## src/rtl/bp_pkg.sv

```systemverilog
// Shared constants, saturating-counter helpers and update classification for the BTB predictor.
package bp_pkg;

    localparam logic [31:0] PC_INC = 32'd4;

    typedef enum logic [2:0] {
        UPD_NONE,
        UPD_TRAIN_T,
        UPD_ALLOC,
        UPD_TRAIN_N,
        UPD_INVAL
    } upd_e;

    function automatic int unsigned idx_width(input int unsigned entries);
        return $clog2(entries);
    endfunction

    function automatic int unsigned tag_width(input int unsigned xlen, input int unsigned entries);
        return xlen - $clog2(entries) - 2;
    endfunction

    // Counters are at most 4 bits wide, so the helpers work on a 4-bit carrier.
    function automatic logic [3:0] ctr_max(input int unsigned ctr_w);
        return 4'((1 << ctr_w) - 1);
    endfunction

    function automatic logic [3:0] ctr_taken_th(input int unsigned ctr_w);
        return 4'(1 << (ctr_w - 1));
    endfunction

    function automatic logic [3:0] ctr_reset(input int unsigned ctr_w);
        return ctr_taken_th(ctr_w) - 4'd1;
    endfunction

    function automatic logic [3:0] sat_inc(input logic [3:0] ctr, input int unsigned ctr_w);
        return (ctr >= ctr_max(ctr_w)) ? ctr_max(ctr_w) : ctr + 4'd1;
    endfunction

    function automatic logic [3:0] sat_dec(input logic [3:0] ctr);
        return (ctr == 4'd0) ? 4'd0 : ctr - 4'd1;
    endfunction

endpackage

```

## src/rtl/bp_btb_array.sv

```systemverilog
// Tag/target/valid storage: one combinational read port, one synchronous write port
// with a tag-match probe at the write index, and an invalidate strobe.
module bp_btb_array
    import bp_pkg::*;
#(
    parameter int XLEN    = 32,
    parameter int ENTRIES = 16,
    parameter int IDX_W   = 4,
    parameter int TAG_W   = 26
) (
    input  logic             clk,
    input  logic             rst,
    input  logic [IDX_W-1:0] i_rd_idx,
    input  logic [TAG_W-1:0] i_rd_tag,
    output logic             o_rd_hit,
    output logic [XLEN-1:0]  o_rd_target,
    input  logic [IDX_W-1:0] i_wr_idx,
    input  logic [TAG_W-1:0] i_wr_tag,
    output logic             o_wr_match,
    input  logic             i_wr_en,
    input  logic [XLEN-1:0]  i_wr_target,
    input  logic             i_inv_en
);

    logic [ENTRIES-1:0] r_valid;
    logic [TAG_W-1:0]   r_tag    [ENTRIES];
    logic [XLEN-1:0]    r_target [ENTRIES];

    assign o_rd_hit    = r_valid[i_rd_idx] && (r_tag[i_rd_idx] == i_rd_tag);
    assign o_rd_target = r_target[i_rd_idx];
    assign o_wr_match  = r_valid[i_wr_idx] && (r_tag[i_wr_idx] == i_wr_tag);

    always_ff @(posedge clk) begin
        if (rst) begin
            r_valid <= '0;
        end else if (i_wr_en) begin
            r_valid[i_wr_idx] <= 1'b1;
        end else if (i_inv_en) begin
            r_valid[i_wr_idx] <= 1'b0;
        end
    end

    // Tag and target need no reset: they are only observed behind a valid bit.
    always_ff @(posedge clk) begin
        if (!rst && i_wr_en) begin
            r_tag[i_wr_idx]    <= i_wr_tag;
            r_target[i_wr_idx] <= i_wr_target;
        end
    end

endmodule

```

## src/rtl/branch_predictor_btb.sv

```systemverilog
// Direct-mapped BTB branch predictor with saturating counters, trained from EX.
// Optional gshare counter indexing is enabled by defining BP_GSHARE_EN.
module branch_predictor_btb
    import bp_pkg::*;
#(
    parameter int XLEN    = 32,
    parameter int ENTRIES = 16,
    parameter int CTR_W   = 2
) (
    input  logic            clk,
    input  logic            rst,
    input  logic [XLEN-1:0] if_pc,
    output logic            pred_hit,
    output logic            pred_taken,
    output logic [XLEN-1:0] pred_target,
    input  logic            ex_valid,
    input  logic            ex_is_branch,
    input  logic [XLEN-1:0] ex_pc,
    input  logic            ex_taken,
    input  logic [XLEN-1:0] ex_target,
    input  logic            ex_pred_taken,
    input  logic [XLEN-1:0] ex_pred_target,
    output logic            mispredict,
    output logic [XLEN-1:0] redirect_pc
);

    localparam int IDX_W = idx_width(ENTRIES);
    localparam int TAG_W = tag_width(XLEN, ENTRIES);
    localparam logic [CTR_W-1:0] TAKEN_TH = CTR_W'(ctr_taken_th(CTR_W));
    localparam logic [CTR_W-1:0] CTR_RST  = CTR_W'(ctr_reset(CTR_W));

    logic [IDX_W-1:0] w_if_idx;
    logic [TAG_W-1:0] w_if_tag;
    logic [IDX_W-1:0] w_ex_idx;
    logic [TAG_W-1:0] w_ex_tag;
    logic [IDX_W-1:0] w_if_cidx;
    logic [IDX_W-1:0] w_ex_cidx;
    logic             w_if_hit;
    logic [XLEN-1:0]  w_if_target;
    logic             w_ex_hit;
    logic             w_unused_pc_lsbs;
    logic [CTR_W-1:0] w_if_ctr;
    upd_e             w_upd;

    logic [CTR_W-1:0] r_ctr [ENTRIES];

    assign w_if_idx = if_pc[IDX_W+1:2];
    assign w_if_tag = if_pc[XLEN-1:IDX_W+2];
    assign w_ex_idx = ex_pc[IDX_W+1:2];
    assign w_ex_tag = ex_pc[XLEN-1:IDX_W+2];
    assign w_unused_pc_lsbs = ^{if_pc[1:0], ex_pc[1:0]};

    bp_btb_array #(
        .XLEN    (XLEN),
        .ENTRIES (ENTRIES),
        .IDX_W   (IDX_W),
        .TAG_W   (TAG_W)
    ) u_array (
        .clk         (clk),
        .rst         (rst),
        .i_rd_idx    (w_if_idx),
        .i_rd_tag    (w_if_tag),
        .o_rd_hit    (w_if_hit),
        .o_rd_target (w_if_target),
        .i_wr_idx    (w_ex_idx),
        .i_wr_tag    (w_ex_tag),
        .o_wr_match  (w_ex_hit),
        .i_wr_en     ((w_upd == UPD_TRAIN_T) || (w_upd == UPD_ALLOC)),
        .i_wr_target (ex_target),
        .i_inv_en    (w_upd == UPD_INVAL)
    );

    always_comb begin
        w_upd = UPD_NONE;
        if (ex_valid && !rst) begin
            if (ex_is_branch) begin
                if (ex_taken)
                    w_upd = w_ex_hit ? UPD_TRAIN_T : UPD_ALLOC;
                else if (w_ex_hit)
                    w_upd = UPD_TRAIN_N;
            end else if (w_ex_hit) begin
                w_upd = UPD_INVAL;
            end
        end
    end

`ifdef BP_GSHARE_EN
    logic [IDX_W-1:0] r_ghr;

    // Lookup and update both use the history as it stood before this cycle's shift.
    always_ff @(posedge clk) begin
        if (rst)
            r_ghr <= '0;
        else if (ex_valid && ex_is_branch)
            r_ghr <= (r_ghr << 1) | IDX_W'(ex_taken);
    end

    assign w_if_cidx = w_if_idx ^ r_ghr;
    assign w_ex_cidx = w_ex_idx ^ r_ghr;
`else
    assign w_if_cidx = w_if_idx;
    assign w_ex_cidx = w_ex_idx;
`endif

    always_ff @(posedge clk) begin
        if (rst) begin
            for (int i = 0; i < ENTRIES; i++)
                r_ctr[i] <= CTR_RST;
        end else begin
            case (w_upd)
                UPD_TRAIN_T: r_ctr[w_ex_cidx] <= CTR_W'(sat_inc(4'(r_ctr[w_ex_cidx]), CTR_W));
                UPD_ALLOC:   r_ctr[w_ex_cidx] <= TAKEN_TH;
                UPD_TRAIN_N: r_ctr[w_ex_cidx] <= CTR_W'(sat_dec(4'(r_ctr[w_ex_cidx])));
                default:     ;
            endcase
        end
    end

    assign w_if_ctr    = r_ctr[w_if_cidx];
    assign pred_hit    = !rst && w_if_hit;
    assign pred_taken  = pred_hit && (w_if_ctr >= TAKEN_TH);
    assign pred_target = pred_hit ? w_if_target : '0;

    // A predicted-taken non-branch means an aliased entry fired a false hit.
    assign mispredict = !rst && ex_valid &&
        ((ex_is_branch && ((ex_taken != ex_pred_taken) ||
                           (ex_taken && ex_pred_taken && (ex_target != ex_pred_target)))) ||
         (!ex_is_branch && ex_pred_taken));

    assign redirect_pc = rst ? '0 :
        ((ex_is_branch && ex_taken) ? ex_target : ex_pc + XLEN'(PC_INC));

endmodule

```

## config.mk

```make
export PLATFORM = ihp-sg13g2
export DESIGN_NAME = branch_predictor_btb
export DESIGN_NICKNAME = d
export VERILOG_FILES = /design/src/rtl/bp_pkg.sv /design/src/rtl/bp_btb_array.sv /design/src/rtl/branch_predictor_btb.sv
export SDC_FILE = /design/constraint.sdc
export NUM_CORES = 1
export LEC_CHECK = 0
export BUFFER_PORTS_ARGS = -buffer_cell sg13g2_buf_4
export CAP_MARGIN = 20
export CORE_MARGIN = 20
export CORE_UTILIZATION = 45
export CTS_CLUSTER_DIAMETER = 30
export DETAILED_ROUTE_END_ITERATION = 16
export GPL_ROUTABILITY_DRIVEN = 0
export PLACE_DENSITY = 0.65
export SETUP_SLACK_MARGIN = 0.3
export SLEW_MARGIN = 30
export SYNTH_ARGS = -nofsm -noshare
export SYNTH_HDL_FRONTEND = slang
export SYNTH_HIERARCHICAL = 1
export SYNTH_SLANG_ARGS = --single-unit
```

## constraint.sdc

```tcl
create_clock -name clk -period 2.5 [get_ports clk]
set_input_delay 0.375 -clock clk [delete_from_list [all_inputs] [get_ports clk]]
set_output_delay 0.375 -clock clk [all_outputs]
set_load 0.02 [all_outputs]
```

==> flow_summary.toml <==
[status]
outcome = "finished with violations"
violations = "fanout limit, setup timing"

[setup_path]
r2r_end = "r_ctr[2][0]$_SDFFCE_PN1P_"
r2r-start = "u_array/r_tag[0][8]$_DFFE_PP_"
worstSetupEndpoint = "pred_target[27]"
critPathSlowestCell = "mux4_1"
worstSetupStartpoint = "if_pc[2]"
critPathTopFamily = "buffers and inverters"
crit_buf_inv = 10
cpPeakStageDelay_ns = 0.23
worst-path-stages = 17
worstSetupStartpointType = "input port"
cp_cell_sequence = "buf_4 -> buf_16 -> buf_16 -> buf_2 -> mux4_1 -> mux4_1 -> xnor2_1 -> buf_2 -> nand4_1 -> buf_4 -> nor4_2 -> nor2b_2 -> buf_8 -> buf_8 -> buf_16 -> and2_2 -> buf_4"
crit_fanout = 8
end_kind = "output pin"
ff2ff_setup_slack_ns = 0.02
worst-setup-path-type = "in2out"
required_ns = 2.12
r2r_cells = 16
crit_arrival_ns = 2.63

[synthesis]
synth_area_um2 = 94500
synth_cell_types = 40
synth_warnings = 4
ys_seq_elements = 976
synth_ff_type = "dfrbpq_1"
synth_area_per_cell_um2 = 25.4
yosysSeqAreaShare = 0.506
syn_inst = 3723

[cells_and_area]
final_layout_size_suffix_gt1_frac = 0.198
fillers = 9336
fin_util = 0.621
nets = 5792
area_growth_pct = 36.6
final_area_um2 = 129000

[floorplan]
start_util = 0.455
ios = 201
die_w_um = 498
die_h_um = 498
die-area_um2 = 248000
taps = 0
rows = 120
coreArea_um2 = 208000

[clocking]
insertion_delay_ns = 0.43
htreeDepth = 6
cts_tree = "built"
cts_max_path_buffers = 4
cts_root_buf = "buf_16"
clk_pin_slew_ns = 0.02
cts_sinks = 976
cts_buffers = 373

[sta]
maxSlewHeadroom = 0.784
setup_violations = 34
fin_crit_sh = 1.20
timing.fmax_mhz = 333
maxSlewViolCount = 0
final.setup_skew_ns = 0.0166
rsz0062_at_grt = "true"
min_period_ns = 3.01
hold_viol = 0
drv_fanout = 1
tightest_slew_ns = 0.543
layout_setup_ws_ns = -0.507

[pwr]
ir_drop_v = 0.0139
finalPower_mw = 58.3
power_leakage_nw = 6170
pwr_density_cell_nw_per_um2 = 452

[route]
routed_wl_mm = 234
vias = 36400
vias_per_cell = 6.19
drt_iter0_drc = 2187
final_antenna_net_count = 0
wire_per_inst_um = 39.8
drc = 0
drtPass1Iterations = 5

[grt]
grtUsageTotal = 0.119
grt_max_degree = 17
grt_antenna_before_repair = 1
grt_pass1_wl_mm = 332
grt_pass1_vias = 38400
grt-ovfl-total = 0

[placement]
port_buffers = 198
dp_hpwl_mm = 176
placed_area_um2 = 108000

[worst_hold_path]
hold_class = "in2reg"

[job]
maxCapViolCount = 0
[worst min path at each step]
stage	start	end	slack, ns	cells past startpoint
2_1_floorplan	u_array/r_tag[1][10]$_DFFE_PP_	u_array/r_tag[1][10]$_DFFE_PP_	0.27	2
3_3_place_gp	u_array/r_tag[4][12]$_DFFE_PP_	u_array/r_tag[4][12]$_DFFE_PP_	0.28	2
3_5_place_dp	u_array/r_tag[2][12]$_DFFE_PP_	u_array/r_tag[2][12]$_DFFE_PP_	0.29	2
4_1_cts	ex_target[22]	u_array/r_target[15][22]$_DFFE_PP_	0.05	2
5_1_grt	ex_target[17]	u_array/r_target[12][17]$_DFFE_PP_	0.06	2
6_report	ex_target[17]	u_array/r_target[12][17]$_DFFE_PP_	0.17	2
[report_power, final]
group | switching [mW] | internal [mW]
logic | 1.43 | 1.74
registers | 0.315 | 22.1
clock network | 8.23 | 24.5
[stage by stage]
step,setup TNS (ns),setup slack [ns],cells,hold WS [ns]
after detailed placement,-47.84,-0.662,5247,0.290
after CTS,-16.49,-0.519,5858,0.0547
after global placement,-47.69,-0.655,5247,0.283
final,-16.13,-0.507,5878,0.168
after floorplan,0,0.218,4697,0.272
after global routing,-21.47,-0.620,5877,0.0551
[logic make-up (layout without fill, tap and decap cells)]
group / count (synthesis) / count (layout) / share of synthesized area
AO/OA/AOI/OAI: 253 / 253 / 0.0259
XOR/XNOR: 111 / 111 / 0.0171
buffers and inverters: 447 / 1627 / 0.0561
flip-flops: 976 / 976 / 0.506
multiplexers: 1356 / 1356 / 0.341
other: 2 / 977 / 0.000154
AND/OR/NAND/NOR: 578 / 578 / 0.0540
[final cells by class]
| cell class | instances | area [um2] | share of cell area |
|---|---|---|---|
| diodes | 1 | 5.44 | 0.0000422 |
| clock buffers | 433 | 19000 | 0.147 |
| clock inverters | 161 | 1080 | 0.00835 |
| inverters | 44 | 285 | 0.00221 |
| multi-input cells | 2298 | 41600 | 0.323 |
| flip-flops and latches | 976 | 47900 | 0.371 |
| tie cells | 976 | 7080 | 0.0549 |
| repair buffers | 989 | 12100 | 0.0939 |
[cells in the mapped netlist, types with 27 or more instances]
cell type | n | area (um2)
o21ai_1 | 155 | 1410
buf_4 | 80 | 1160
nand2_1 | 160 | 1160
buf_2 | 99 | 898
and2_1 | 48 | 435
nor3_1 | 30 | 272
buf_8 | 57 | 1340
xnor2_1 | 61 | 885
a21oi_1 | 47 | 426
xor2_1 | 50 | 726
mux2_1 | 977 | 17700
or2_1 | 27 | 245
nand2b_1 | 50 | 454
nor2_1 | 84 | 610
buf_1 | 156 | 1130
inv_1 | 40 | 218
a22oi_1 | 33 | 358
dfrbpq_1 | 976 | 47800
mux4_1 | 379 | 14400
nand3_1 | 71 | 644
nand4_1 | 31 | 337
[metal layers]
layer | vias up | share of wire | wire, um | GRT usage
Metal1 | 18100 | - | - | -
Metal2 | 17300 | 0.49 | 115000 | 0.271
Metal3 | 878 | 0.47 | 111000 | 0.206
Metal4 | 41 | 0.030 | 6930 | 0.00293
Metal5 | - | 0.0041 | 950 | 0.00143
[what timing repair did]
item / CTS / global route
cloned: 0 / 0
setup buffers: 17 / 19
endpoints found under the setup margin: 105 / 99
gates resized for setup: 98 / 65
pin swaps: 31 / 31
hold buffers: 0 / 0
[registers in the layout, indices dropped and copies added, names as in the netlist]
| register | cells |
|---|---|
| u_array/r_tag | 416 |
| u_array/r_target | 512 |
| u_array/r_valid | 16 |
| r_ctr | 32 |
[cell usage in the layout (no fill, tap or decap), types with 61 or more instances in the layout]
master    netlist  layout
inv_2           1      73
mux2_1        977     973
nand2_1       160     146
buf_4          80     241
nor2_1         84      75
xnor2_1        61      61
buf_2          99     151
buf_16         11     439
dfrbpq_1      976     950
tiehi           2     976
buf_8          57     125
o21ai_1       155     155
inv_1          40     115
nand3_1        71      71
mux4_1        379     379
buf_1         156     466
(Power assumes the default switching activity.)
